$ cat src/rtl/reg_bus_rr_arbiter_if.sv
// reg_bus_rr_arbiter_if: groups the requester side and the register-block side of the
//    register access arbiter into one bundle.
// Ports (signals):
//    requester side  : req_vld, req_write, req_addr, req_be, req_wdata -> arbiter
//                      req_ack, req_rdata, req_err                     <- arbiter
//    register side   : addr, w_vld, r_vld, byte_enable, sw_wr_bus     <- arbiter
//                      rsp_vld, rsp_rdata, rsp_err                     -> arbiter
// Modports: slave = arbiter view, master = view of the widgets plus register block.
interface reg_bus_rr_arbiter_if #(
   parameter int N_REQ  = 2,
   parameter int ADDR_W = 32,
   parameter int DATA_W = 32
);
   localparam int BE_W = DATA_W / 8;

   // requester side, requester i occupies slice i of each packed vector
   logic [N_REQ-1:0]        req_vld;
   logic [N_REQ-1:0]        req_write;
   logic [N_REQ*ADDR_W-1:0] req_addr;
   logic [N_REQ*BE_W-1:0]   req_be;
   logic [N_REQ*DATA_W-1:0] req_wdata;
   logic [N_REQ-1:0]        req_ack;
   logic [DATA_W-1:0]       req_rdata;
   logic                    req_err;

   // register block side
   logic [ADDR_W-1:0]       addr;
   logic                    w_vld;
   logic                    r_vld;
   logic [BE_W-1:0]         byte_enable;
   logic [DATA_W-1:0]       sw_wr_bus;
   logic                    rsp_vld;
   logic [DATA_W-1:0]       rsp_rdata;
   logic                    rsp_err;

   modport slave (
      input  req_vld, req_write, req_addr, req_be, req_wdata,
      output req_ack, req_rdata, req_err,
      output addr, w_vld, r_vld, byte_enable, sw_wr_bus,
      input  rsp_vld, rsp_rdata, rsp_err
   );

   modport master (
      output req_vld, req_write, req_addr, req_be, req_wdata,
      input  req_ack, req_rdata, req_err,
      input  addr, w_vld, r_vld, byte_enable, sw_wr_bus,
      output rsp_vld, rsp_rdata, rsp_err
   );
endinterface

$ cat src/rtl/reg_bus_rr_arbiter.sv
// reg_bus_rr_arbiter: round-robin share of one register access port between N_REQ widgets.
// Latency: req_vld at T -> w_vld/r_vld at T+1 -> req_ack one cycle after rsp_vld (T+2 minimum).
// Backpressure: one access in flight; losing requesters hold req_vld until their req_ack.
// Ports: HCLK, HRESETn (async active-low) plus bus (reg_bus_rr_arbiter_if.slave) carrying the
//    requester handshake (req_*) and the register block port (addr/w_vld/r_vld/byte_enable/
//    sw_wr_bus out, rsp_vld/rsp_rdata/rsp_err in).
// Optional build macro REG_ARB_TIMEOUT_EN: abort an access with req_err=1 when no rsp_vld
//    arrives within TIMEOUT_CYC cycles of the strobe; without it WAIT is held indefinitely.
module reg_bus_rr_arbiter #(
   parameter int N_REQ       = 2,
   parameter int ADDR_W      = 32,
   parameter int DATA_W      = 32,
   parameter int TIMEOUT_CYC = 255
) (
   input  logic                 HCLK,
   input  logic                 HRESETn,
   reg_bus_rr_arbiter_if.slave  bus
);
   localparam int BE_W  = DATA_W / 8;
   localparam int IDX_W = (N_REQ > 1) ? $clog2(N_REQ) : 1;
   localparam int CW    = IDX_W + 1;

   typedef enum logic [1:0] {
      IDLE  = 2'd0,
      ISSUE = 2'd1,
      WAIT  = 2'd2,
      DONE  = 2'd3
   } state_t;

   state_t           state;
   logic [IDX_W-1:0] rr_ptr;     // last granted requester
   logic [IDX_W-1:0] win_idx;    // requester owning the access in flight
   logic             win_write;  // registered direction of the access in flight

   // ------------------------------------------------------------------
   // Round-robin pick: first requesting index after rr_ptr, wrapping.
   // cand is one bit wider so rr_ptr+k never overflows before the wrap.
   // ------------------------------------------------------------------
   logic             any_req;
   logic [IDX_W-1:0] pick;
   logic [CW-1:0]    cand;

   always_comb begin
      any_req = 1'b0;
      pick    = '0;
      cand    = '0;
      for (int k = 1; k <= N_REQ; k++) begin
         cand = {1'b0, rr_ptr} + CW'(k);
         if (cand >= CW'(N_REQ)) begin
            cand = cand - CW'(N_REQ);
         end
         if (!any_req && bus.req_vld[cand[IDX_W-1:0]]) begin
            any_req = 1'b1;
            pick    = cand[IDX_W-1:0];
         end
      end
   end

   // one-hot ack for the requester in flight
   logic [N_REQ-1:0] win_onehot;

   always_comb begin
      win_onehot          = '0;
      win_onehot[win_idx] = 1'b1;
   end

`ifdef REG_ARB_TIMEOUT_EN
   localparam int TO_W = $clog2(TIMEOUT_CYC + 1);

   // Counts cycles since the strobe; loaded with 1 on the strobe cycle so that
   // reaching TIMEOUT_CYC in ISSUE/WAIT lands DONE exactly TIMEOUT_CYC after it.
   logic [TO_W-1:0] to_cnt;
   logic            to_hit;

   assign to_hit = (to_cnt == TO_W'(TIMEOUT_CYC));
`endif

   // ------------------------------------------------------------------
   // Access sequencer. Every output is a register; strobes, ack and the
   // returned data default low each cycle so they are single-cycle pulses.
   // ------------------------------------------------------------------
   always_ff @(posedge HCLK or negedge HRESETn) begin
      if (!HRESETn) begin
         state           <= IDLE;
         rr_ptr          <= IDX_W'(N_REQ - 1);
         win_idx         <= '0;
         win_write       <= 1'b0;
         bus.addr        <= '0;
         bus.byte_enable <= '0;
         bus.sw_wr_bus   <= '0;
         bus.w_vld       <= 1'b0;
         bus.r_vld       <= 1'b0;
         bus.req_ack     <= '0;
         bus.req_rdata   <= '0;
         bus.req_err     <= 1'b0;
`ifdef REG_ARB_TIMEOUT_EN
         to_cnt          <= '0;
`endif
      end else begin
         bus.w_vld     <= 1'b0;
         bus.r_vld     <= 1'b0;
         bus.req_ack   <= '0;
         bus.req_rdata <= '0;
         bus.req_err   <= 1'b0;

         case (state)
            IDLE: begin
               if (any_req) begin
                  // snapshot the winner; later changes on its req_* are ignored
                  state           <= ISSUE;
                  rr_ptr          <= pick;
                  win_idx         <= pick;
                  win_write       <= bus.req_write[pick];
                  bus.addr        <= bus.req_addr[pick*ADDR_W +: ADDR_W];
                  bus.byte_enable <= bus.req_be[pick*BE_W +: BE_W];
                  bus.sw_wr_bus   <= bus.req_wdata[pick*DATA_W +: DATA_W];
                  bus.w_vld       <= bus.req_write[pick];
                  bus.r_vld       <= !bus.req_write[pick];
`ifdef REG_ARB_TIMEOUT_EN
                  to_cnt          <= TO_W'(1);
`endif
               end
            end

            ISSUE, WAIT: begin
               // a response in the strobe cycle itself is accepted here too
               if (bus.rsp_vld) begin
                  state         <= DONE;
                  bus.req_ack   <= win_onehot;
                  bus.req_rdata <= win_write ? '0 : bus.rsp_rdata;
                  bus.req_err   <= bus.rsp_err;
               end
`ifdef REG_ARB_TIMEOUT_EN
               else if (to_hit) begin
                  state         <= DONE;
                  bus.req_ack   <= win_onehot;
                  bus.req_rdata <= '0;
                  bus.req_err   <= 1'b1;
               end else begin
                  state  <= WAIT;
                  to_cnt <= to_cnt + TO_W'(1);
               end
`else
               else begin
                  state <= WAIT;
               end
`endif
            end

            DONE: begin
               state <= IDLE;
            end

            default: begin
               state <= IDLE;
            end
         endcase
      end
   end

endmodule

$ cat src/flat_wrapper.sv
// flat-port wrapper written by rule: the top's interface ports become plain ports
module reg_bus_rr_arbiter_flat 
#(
   parameter int N_REQ       = 2,
   parameter int ADDR_W      = 32,
   parameter int DATA_W      = 32,
   parameter int TIMEOUT_CYC = 255
)
  (HCLK, HRESETn, bus_req_vld, bus_req_write, bus_req_addr, bus_req_be, bus_req_wdata, bus_req_ack, bus_req_rdata, bus_req_err, bus_addr, bus_w_vld, bus_r_vld, bus_byte_enable, bus_sw_wr_bus, bus_rsp_vld, bus_rsp_rdata, bus_rsp_err);
  reg_bus_rr_arbiter_if #(.N_REQ(N_REQ), .ADDR_W(ADDR_W), .DATA_W(DATA_W)) bus_i ();
  input  logic HCLK;
  input  logic HRESETn;
  input wire logic [$bits(bus_i.req_vld)-1:0] bus_req_vld;
  input wire logic [$bits(bus_i.req_write)-1:0] bus_req_write;
  input wire logic [$bits(bus_i.req_addr)-1:0] bus_req_addr;
  input wire logic [$bits(bus_i.req_be)-1:0] bus_req_be;
  input wire logic [$bits(bus_i.req_wdata)-1:0] bus_req_wdata;
  output wire logic [$bits(bus_i.req_ack)-1:0] bus_req_ack;
  output wire logic [$bits(bus_i.req_rdata)-1:0] bus_req_rdata;
  output wire logic [$bits(bus_i.req_err)-1:0] bus_req_err;
  output wire logic [$bits(bus_i.addr)-1:0] bus_addr;
  output wire logic [$bits(bus_i.w_vld)-1:0] bus_w_vld;
  output wire logic [$bits(bus_i.r_vld)-1:0] bus_r_vld;
  output wire logic [$bits(bus_i.byte_enable)-1:0] bus_byte_enable;
  output wire logic [$bits(bus_i.sw_wr_bus)-1:0] bus_sw_wr_bus;
  input wire logic [$bits(bus_i.rsp_vld)-1:0] bus_rsp_vld;
  input wire logic [$bits(bus_i.rsp_rdata)-1:0] bus_rsp_rdata;
  input wire logic [$bits(bus_i.rsp_err)-1:0] bus_rsp_err;
  assign bus_i.req_vld = bus_req_vld;
  assign bus_i.req_write = bus_req_write;
  assign bus_i.req_addr = bus_req_addr;
  assign bus_i.req_be = bus_req_be;
  assign bus_i.req_wdata = bus_req_wdata;
  assign bus_req_ack = bus_i.req_ack;
  assign bus_req_rdata = bus_i.req_rdata;
  assign bus_req_err = bus_i.req_err;
  assign bus_addr = bus_i.addr;
  assign bus_w_vld = bus_i.w_vld;
  assign bus_r_vld = bus_i.r_vld;
  assign bus_byte_enable = bus_i.byte_enable;
  assign bus_sw_wr_bus = bus_i.sw_wr_bus;
  assign bus_i.rsp_vld = bus_rsp_vld;
  assign bus_i.rsp_rdata = bus_rsp_rdata;
  assign bus_i.rsp_err = bus_rsp_err;
  reg_bus_rr_arbiter #(.N_REQ(N_REQ), .ADDR_W(ADDR_W), .DATA_W(DATA_W), .TIMEOUT_CYC(TIMEOUT_CYC)) u_core (.HCLK(HCLK), .HRESETn(HRESETn), .bus(bus_i));
endmodule
$ cat config.mk
export PLATFORM = ihp-sg13g2
export DESIGN_NAME = reg_bus_rr_arbiter_flat
export DESIGN_NICKNAME = d
export VERILOG_FILES = /design/src/rtl/reg_bus_rr_arbiter_if.sv /design/src/rtl/reg_bus_rr_arbiter.sv /design/src/flat_wrapper.sv
export SDC_FILE = /design/constraint.sdc
export NUM_CORES = 1
export LEC_CHECK = 0
export BUFFER_PORTS_ARGS = -buffer_cell sg13g2_buf_2
export CAP_MARGIN = 20
export CELL_PAD_IN_SITES_DETAIL_PLACEMENT = 1
export CELL_PAD_IN_SITES_GLOBAL_PLACEMENT = 1
export CORE_MARGIN = 20
export CORE_UTILIZATION = 33
export DETAILED_ROUTE_END_ITERATION = 8
export MAX_ROUTING_LAYER = Metal4
export PLACE_DENSITY = 0.75
export SETUP_SLACK_MARGIN = 0.05
export SLEW_MARGIN = 20
export SYNTH_ARGS = -nofsm -noshare
export SYNTH_HDL_FRONTEND = slang
export SYNTH_SLANG_ARGS = --single-unit
export TNS_END_PERCENT = 5
$ cat constraint.sdc
create_clock -name HCLK -period 0.8 [get_ports HCLK]
set_input_delay 0.12 -clock HCLK [delete_from_list [all_inputs] [get_ports HCLK]]
set_output_delay 0.12 -clock HCLK [all_outputs]
set_load 0.02 [all_outputs]
==> flow_metrics.env, run 1 <==
export IMPL_synth_distinct_cells=20
export IMPL_antenna_found_initial=0
export IMPL_min_period_over_period=1.28
export IMPL_crit_family="simple AND/OR/NAND/NOR gates"
export IMPL_fin_worst_skew_ns=0.00483
export IMPL_synth_largest_area_cell="dfrbpq_1"
export IMPL_wl_um=39300
export IMPL_start_kind="register"
export IMPL_p_per_area_mw_per_mm2=1700
export IMPL_reg2reg_depth=6
export IMPL_synth_most_common_cell="nand4_1"
export IMPL_path_depth=6
export IMPL_syn_mean_instance_area_um2=18.3
export IMPL_ys_warn_count=1
export IMPL_ys_flop_type="dfrbpq_1"
export IMPL_clk_latency_ns=0.30
export IMPL_die_area_mm2=0.0436
export IMPL_violations="max-fanout violations, negative setup slack"
export IMPL_arrival_ns=1.19
export IMPL_placed_area_mm2=0.0135
export IMPL_tightest_slew_ns=0.240
export IMPL_cts_max_path_buffers=2
export IMPL_syn_area_mm2=0.00940
export IMPL_netlist_instances=513
export IMPL_n_fill_cell=1657
export IMPL_fin_crit_ns=1.02
export IMPL_drtIter0Drc=536
export IMPL_wl_per_cell_um=40.6
export IMPL_ir_drop_uv=24300
export IMPL_remaining_drc_errors=0
export IMPL_syn_nets=689
export IMPL_whs_path_depth=3
export IMPL_multiInputGateArea_mm2=0.00328
export IMPL_drt_first_pass_iters=5
export IMPL_ys_ff_latch=110
export IMPL_routed_via_density=6.64
export IMPL_crit_chain="nor2_2, buf_8, buf_16, buf_8, nand4_1, nand3_1"
export IMPL_rsz0062_at_grt="yes"
export IMPL_cap_viol_max_count=0
export IMPL_fmax_ghz=0.980
export IMPL_synthSimpleGateAreaFrac=0.273
export IMPL_grt_total_usage=0.146
export IMPL_finalNetCount=1145
export IMPL_synth_comb_area_leader="simple AND/OR/NAND/NOR gates"
export IMPL_coreArea_mm2=0.0274
export IMPL_grt_pass1_wl_um=51300
export IMPL_status="finished with violations"
export IMPL_die_width_um=209
export IMPL_slowest_stage="dfrbpq_1"
export IMPL_grt_pass1_vias=6366
export IMPL_synth_mux_area_frac=0
export IMPL_relSlewSlack=0.904
export IMPL_cts_buffers=17
export IMPL_gp_congestion=0.779
export IMPL_synth_compound_area_frac=0.0722
export IMPL_start_util=0.343
export IMPL_vias=6436
export IMPL_end_kind="register"
export IMPL_hp_class="in2reg"
export IMPL_cts_clk_slew_worst_paths_ns=0.03
export IMPL_taps=0
export IMPL_synth_area_leaders="dfrbpq_1, nand4_1, o21ai_1"
export IMPL_port_buffers=280
export IMPL_cp_slowest_stage_delay_ns=0.20
export IMPL_synth_xor_area_frac=0.00154
export IMPL_placementRows=43
export IMPL_seq_area_frac_synth=0.573
export IMPL_cpMostUsedCell="buf_8"
export IMPL_path_buf_inv=3
export IMPL_yosys_area_top_type_share=0.573
export IMPL_dp_hpwl_um=26800
export IMPL_setup_violations=105
export IMPL_drive_gt1_frac=0.491
export IMPL_fin_ws_ns=-0.220
export IMPL_io_pins=281
export IMPL_finalSetupTns_ns=-11.93
export IMPL_clock_sinks=110
export IMPL_gr_total_overflow=0
export IMPL_drv_fanout=1
export IMPL_final_area_mm2=0.0169
export IMPL_die_h_um=209
export IMPL_root_buffer="buf_8"
export IMPL_antenna_cells=0
export IMPL_htree_levels=4
export IMPL_seqCellArea_mm2=0.00548
export IMPL_slew_violations=0
export IMPL_ys_top_cells_by_count="nand4_1, dfrbpq_1, o21ai_1, nand3_1, buf_2"
export IMPL_syn2layout_area_growth_pct=79.6
export IMPL_hold_violations=0
export IMPL_worstPathRequired_ns=0.97
export IMPL_cp_max_fo=8
export IMPL_cts_tree="built"
export IMPL_postRouteAntennaNets=0
export IMPL_p_leak_nw=765
export IMPL_grt_start_max_net_pins=17
export IMPL_crit_type="reg2reg"
[worst paths after layout]
path / start / endpoint / slack (ns)
hold reg to reg: u_core.win_idx / u_core.bus.req_ack[0] / 0.29
max in group asynchronous: HRESETn / u_core.bus.byte_enable[1] / 0.35
hold / removal: bus_req_addr[55] / u_core.bus.addr[23] / 0.02
setup / recovery: u_core.state[0] / u_core.bus.sw_wr_bus[8] / -0.22
min in group asynchronous: HRESETn / u_core.bus.req_rdata[16] / 0.14
setup reg to reg: u_core.state[0] / u_core.bus.sw_wr_bus[8] / -0.22
[layout by cell type (no fill, tap or decap), drive strengths merged]
master,count
o21ai,71
dfrbpq,110
inv,5
nor2b,1
nand3,70
a221oi,1
a21oi,1
nand2,6
dlygate4sd3,61
nand2b,2
nor2,3
and3,1
or2,1
a22oi,1
xor2,1
buf,461
nand4,136
and2,37
[state kept, by name (all words and copies together), names as in the netlist]
register / cells
u_core.bus.w_vld: 1
u_core.bus.r_vld: 1
u_core.bus.sw_wr_bus: 32
u_core.state: 2
u_core.bus.addr: 32
u_core.win_write: 1
u_core.rr_ptr: 1
u_core.bus.req_ack: 2
u_core.win_idx: 1
u_core.bus.req_err: 1
u_core.bus.req_rdata: 32
u_core.bus.byte_enable: 4
[logic make-up after synthesis]
family	count (synthesis)
AO/OA/AOI/OAI	74
AND/OR/NAND/NOR	257
buffers and inverters	71
flip-flops	110
XOR/XNOR	1
[metal layers]
metal   track usage  vias up  wire, um
Metal2        0.286     3225     22600
Metal4      0.00685        0      1980
Metal5            -        -         0
Metal1            -     2945         -
Metal3        0.146      266     14700
[power by group]
group | switching, mW | internal (mW) | total, mW
Clock | 1.64 | 3.00 | 4.64
Sequential | 1.09 | 10.6 | 11.7
Combinational | 5.43 | 7.03 | 12.5
Total | 8.17 | 20.6 | 28.8
[cell type report]
type / instances / share of cell area
inverters: 3 / 0.000967
clock buffers: 17 / 0.0444
multi-input cells: 332 / 0.194
flip-flops and latches: 110 / 0.325
clock inverters: 2 / 0.000645
repair buffers: 505 / 0.435
[timing repair]
item                                   4_1_cts  5_1_grt
setup endpoints to repair                  130      182
hold buffers                                36       25
endpoints found under the hold margin       36       15
resized for setup                           78      114
pin swaps                                  118       69
setup buffers                                1        5
[metrics by stage]
stage                     hold slack [ns]  instances  utilization  power (mW)  setup WS [ns]
after CTS                        0.000792        939        0.563        26.3         -0.128
after floorplan                     0.207        513            -        15.3        -0.0257
final                              0.0242        969        0.617        28.8         -0.220
after global routing              0.00900        969        0.617        29.9         -0.251
after detailed placement            0.273        883        0.491        20.1         -0.238
after global placement              0.265        883        0.491        19.7         -0.213
[tightest hold or removal path: stages]
cell and delay [ns]:
buf_2 0.06, nand4_1 0.04, nand3_1 0.06
No activity file was read; power rests on OpenSTA's default activity.
==> inputs of run 2 (changes only) <==
--- a/config.mk
+++ b/config.mk
@@ -19,4 +19,3 @@
 export SYNTH_ARGS = -nofsm -noshare
 export SYNTH_HDL_FRONTEND = slang
 export SYNTH_SLANG_ARGS = --single-unit
-export TNS_END_PERCENT = 5
==> flow_metrics.env, run 2 (same netlist as run 1, synthesis figures left out) <==
export IMPL_layout_common_cells="buf_2, buf_8, nand4_1, o21ai_1"
export IMPL_clk_latency_ns=0.31
export IMPL_dp_cells=881
export IMPL_reg2reg_depth=6
export IMPL_drive_gt1_frac=0.535
export IMPL_end_kind="register"
export IMPL_fin_cells=959
export IMPL_root_buffer="buf_8"
export IMPL_worstPathRequired_ns=0.98
export IMPL_cap_viol_max_count=0
export IMPL_vias=6482
export IMPL_reg_largest_list="u_core.bus.addr (32), u_core.bus.req_rdata (32), u_core.bus.sw_wr_bus (32)"
export IMPL_wl_um=41900
export IMPL_gr_total_overflow=0
export IMPL_wl_per_cell_um=43.7
export IMPL_multiInputGateArea_mm2=0.00329
export IMPL_start_util=0.343
export IMPL_antenna_cells=0
export IMPL_ir_drop_uv=17000
export IMPL_drv_fanout=1
export IMPL_fin_crit_ns=1.06
export IMPL_placementRows=43
export IMPL_clock_sinks=110
export IMPL_routed_via_density=6.76
export IMPL_rsz0062_at_grt="yes"
export IMPL_cts_tree="built"
export IMPL_p_per_area_mw_per_mm2=1810
export IMPL_start_kind="register"
export IMPL_die_h_um=209
export IMPL_io_pins=281
export IMPL_fin_worst_skew_ns=0.00840
export IMPL_tightest_slew_ns=0.277
export IMPL_violations="max-fanout violations, negative setup slack"
export IMPL_crit_type="reg2reg"
export IMPL_final_area_mm2=0.0174
export IMPL_die_width_um=209
export IMPL_grt_pass1_vias=6560
export IMPL_grt_total_usage=0.155
export IMPL_hold_violations=0
export IMPL_hp_class="in2reg"
export IMPL_placed_area_mm2=0.0134
export IMPL_arrival_ns=1.24
export IMPL_cts_clk_slew_worst_paths_ns=0.03
export IMPL_grt_pass1_wl_um=54800
export IMPL_seqCellArea_mm2=0.00552
export IMPL_setup_violations=110
export IMPL_finalNetCount=1135
export IMPL_dp_hpwl_um=26800
export IMPL_final_common_cell="buf_2"
export IMPL_cts_buffers=17
export IMPL_gp_congestion=0.809
export IMPL_syn2layout_area_growth_pct=84.8
export IMPL_htree_levels=4
export IMPL_min_period_over_period=1.33
export IMPL_cp_slowest_stage_delay_ns=0.21
export IMPL_fmax_ghz=0.940
export IMPL_remaining_drc_errors=0
export IMPL_crit_chain="buf_2, xor2_1, and3_2, buf_8, buf_16, and2_1"
export IMPL_relSlewSlack=0.889
export IMPL_coreArea_mm2=0.0274
export IMPL_taps=0
export IMPL_cts_max_path_buffers=2
export IMPL_port_buffers=280
export IMPL_n_fill_cell=1577
export IMPL_die_area_mm2=0.0436
export IMPL_whs_path_depth=3
export IMPL_status="finished with violations"
export IMPL_antenna_found_initial=0
export IMPL_grt_start_max_net_pins=17
export IMPL_postRouteAntennaNets=0
export IMPL_p_leak_nw=755
export IMPL_slowest_stage="dfrbpq_2"
export IMPL_cp_max_fo=8
export IMPL_drtIter0Drc=522
export IMPL_fin_ws_ns=-0.264
export IMPL_drt_first_pass_iters=5
export IMPL_slew_violations=0
==> run 2: changes by cell type in the layout (fill, tap and decap cells not counted) <==
cell,change
dfrbpq_2,+17
buf_4,-4
nand2_2,+2
a21oi_1,-1
nor2_2,+1
buf_8,-1
nor2_1,-1
dlygate4sd3_1,-26
nand2_1,-2
buf_16,+21
a21oi_2,+1
dfrbpq_1,-17
==> run 2: worst max-delay path: cells and delay by family (launching register included) <==
family | cells | cell delay [ns]
xor+xnor | 1 | 0.15
buf+inv | 3 | 0.28
flops | 1 | 0.21
simple gates | 2 | 0.31
==> run 2: final timing paths <==
path	from	to	slack, ns
min in group asynchronous	HRESETn	u_core.bus.sw_wr_bus[15]	0.13
worst min-delay path	bus_req_addr[35]	u_core.bus.addr[3]	0.02
worst max register to register	u_core.state[1]	u_core.bus.req_rdata[16]	-0.26
max in group asynchronous	HRESETn	u_core.bus.req_rdata[18]	0.32
worst min register to register	u_core.bus.addr[18]	u_core.bus.addr[18]	0.32
worst max-delay path	u_core.state[1]	u_core.bus.req_rdata[16]	-0.26
==> run 2: routing by layer <==
metal | part of all wire | global-route usage | up-vias | routed length, um
Metal5 | 0 | - | - | 0
Metal4 | 0.049 | 0.00594 | 0 | 2050
Metal3 | 0.41 | 0.168 | 271 | 17300
Metal2 | 0.54 | 0.288 | 3292 | 22600
Metal1 | - | - | 2919 | -
==> run 2: through the flow <==
| step | hold WS (ns) | utilization | TNS, ns | worst slack (ns) | total power [mW] |
|---|---|---|---|---|---|
| floorplan | 0.207 | - | -1.74 | -0.0256 | 15.6 |
| global placement | 0.271 | 0.489 | -9.92 | -0.144 | 19.7 |
| detailed placement | 0.272 | 0.489 | -23.23 | -0.378 | 20.0 |
| CTS | 0.000130 | 0.569 | -11.22 | -0.151 | 26.9 |
| global route | 0.0103 | 0.635 | -23.68 | -0.317 | 32.5 |
| finish | 0.0238 | 0.635 | -18.62 | -0.264 | 31.4 |
==> run 2: repair_timing <==
item / CTS / global route
endpoints found under the hold margin: 34 / 1
resized for setup: 72 / 191
setup endpoints to repair: 115 / 186
hold buffers: 34 / 1
setup buffers: 11 / 17
pin swaps: 128 / 81
==> run 2: layout make-up <==
cell class              instances  area share
clock buffers                  17      0.0431
multi-input cells             332       0.189
inverters                       3    0.000939
repair buffers                495       0.449
flip-flops and latches        110       0.317
clock inverters                 2    0.000626
==> run 2: power breakdown <==
group / internal, mW / total [mW] / switching [mW]
sequential: 10.7 / 11.8 / 1.17
clock: 3.00 / 4.73 / 1.72
combinational: 8.97 / 14.9 / 5.90
total: 22.6 / 31.4 / 8.79
==> inputs of run 3 (changes only) <==
--- a/config.mk
+++ b/config.mk
@@ -14,7 +14,6 @@
 export DETAILED_ROUTE_END_ITERATION = 8
 export MAX_ROUTING_LAYER = Metal4
 export PLACE_DENSITY = 0.75
-export SETUP_SLACK_MARGIN = 0.05
 export SLEW_MARGIN = 20
 export SYNTH_ARGS = -nofsm -noshare
 export SYNTH_HDL_FRONTEND = slang
==> flow_metrics.env, run 3 (same netlist as run 1, synthesis figures left out) <==
export IMPL_drv_fanout=1
export IMPL_cts_buffers=17
export IMPL_fin_ws_ns=-0.230
export IMPL_arrival_ns=1.20
export IMPL_root_buffer="buf_8"
export IMPL_cts_max_path_buffers=2
export IMPL_status="finished with violations"
export IMPL_rsz0062_at_grt="yes"
export IMPL_reg_largest_list="u_core.bus.addr (32), u_core.bus.req_rdata (32), u_core.bus.sw_wr_bus (32)"
export IMPL_vias=6283
export IMPL_end_kind="register"
export IMPL_wl_per_cell_um=40.6
export IMPL_grt_start_max_net_pins=17
export IMPL_remaining_drc_errors=0
export IMPL_fmax_ghz=0.971
export IMPL_io_pins=281
export IMPL_n_fill_cell=1701
export IMPL_drtIter0Drc=435
export IMPL_gp_congestion=0.791
export IMPL_die_area_mm2=0.0436
export IMPL_grt_pass1_vias=6404
export IMPL_worstReg2RegStart="u_core.state[1]"
export IMPL_finalNetCount=1126
export IMPL_antenna_found_initial=0
export IMPL_placementRows=43
export IMPL_grt_total_usage=0.150
export IMPL_postRouteAntennaNets=0
export IMPL_wl_um=38600
export IMPL_hold_violations=0
export IMPL_drt_first_pass_iters=5
export IMPL_violations="max-fanout violations, negative setup slack"
export IMPL_cts_clk_slew_worst_paths_ns=0.03
export IMPL_tightest_slew_ns=0.285
export IMPL_crit_type="reg2reg"
export IMPL_layout_common_cells="buf_2, nand4_1, dfrbpq_1, o21ai_1, nand3_1"
export IMPL_min_period_over_period=1.29
export IMPL_final_common_cell="buf_2"
export IMPL_drive_gt1_frac=0.462
export IMPL_gr_total_overflow=0
export IMPL_hp_class="in2reg"
export IMPL_coreArea_mm2=0.0274
export IMPL_cp_max_fo=8
export IMPL_antenna_cells=0
export IMPL_cap_viol_max_count=0
export IMPL_syn2layout_area_growth_pct=71.1
export IMPL_start_util=0.343
export IMPL_fin_worst_skew_ns=0.0112
export IMPL_clk_latency_ns=0.31
export IMPL_taps=0
export IMPL_cts_tree="built"
export IMPL_finalSetupTns_ns=-13.39
export IMPL_relSlewSlack=0.886
export IMPL_die_width_um=209
export IMPL_routed_via_density=6.61
export IMPL_ir_drop_uv=21400
export IMPL_p_per_area_mw_per_mm2=1740
export IMPL_grt_pass1_wl_um=52900
export IMPL_htree_levels=4
export IMPL_crit_path_start="u_core.state[1]"
export IMPL_port_buffers=280
export IMPL_fin_crit_ns=1.03
export IMPL_die_h_um=209
export IMPL_worstPathRequired_ns=0.97
export IMPL_p_leak_nw=789
export IMPL_min_from="bus_req_addr[60]"
export IMPL_start_kind="register"
export IMPL_clock_sinks=110
export IMPL_dp_hpwl_um=26600
export IMPL_setup_violations=108
export IMPL_holdWs_ns=0.0178
export IMPL_slew_violations=0
==> run 3: cell count changes in the layout (fill, tap and decap cells not counted), sizes merged <==
cell | before | now
buf | 477 | 467
dlygate4sd3 | 35 | 36
==> run 3: final cells by class <==
cell class,count,area [um2],area share
timing repair buffer,486,6630,0.412
sequential,110,5400,0.335
multi-input combinational,332,3290,0.204
clock inverter,2,10.9,0.000677
clock buffer,17,749,0.0466
inverter,3,16.3,0.00101
==> run 3: power breakdown <==
part | switching, mW | internal (mW)
Clock | 1.66 | 3.00
Combinational | 5.61 | 6.55
Sequential | 0.794 | 10.4
==> run 3: repair_timing <==
item / 4_1_cts / 5_1_grt
endpoints found under the hold margin: 34 / 1
hold buffers: 34 / 2
setup endpoints to repair: 107 / 110
pin swaps: 113 / 85
gates cloned: 0 / 0
setup buffers: 15 / 18
gates resized for setup: 87 / 49
==> run 3: critical path, cell delays in order, from the launching register on <==
cell and delay [ns]:
dfrbpq_2 0.20, nor2_2 0.07, buf_8 0.11, buf_16 0.08
buf_16 0.07, buf_16 0.07, nand4_1 0.19, nand3_1 0.11
==> run 3: final timing paths <==
kind	cells after the start	endpoint	slack, ns
worst max-delay path	7	u_core.bus.byte_enable[0]	-0.23
worst min-delay path	3	u_core.bus.addr[28]	0.02
worst max register to register	7	u_core.bus.byte_enable[0]	-0.23
worst min register to register	2	u_core.bus.addr[10]	0.31
max in group asynchronous	3	u_core.bus.req_ack[1]	0.39
min in group asynchronous	1	u_core.bus.req_rdata[21]	0.09
==> run 3: metrics by stage <==
step | setup WS (ns) | instance area, um2 | cells | utilization | power (mW)
6_report | -0.230 | 16100 | 950 | 0.587 | 28.0
5_1_grt | -0.268 | 16100 | 950 | 0.587 | 29.1
4_1_cts | -0.143 | 15500 | 932 | 0.565 | 26.4
3_5_place_dp | -0.387 | 13200 | 864 | 0.484 | 19.7
3_3_place_gp | -0.157 | 13200 | 858 | 0.482 | 19.3
2_1_floorplan | -0.0257 | 9450 | 513 | - | 15.5
==> run 3: per-layer routing <==
| metal | up-vias | wire [um] | GRT usage |
|---|---|---|---|
| Metal5 | - | 0 | - |
| Metal4 | 0 | 2000 | 0.00836 |
| Metal3 | 242 | 15300 | 0.154 |
| Metal2 | 3139 | 21300 | 0.285 |
| Metal1 | 2902 | - | - |
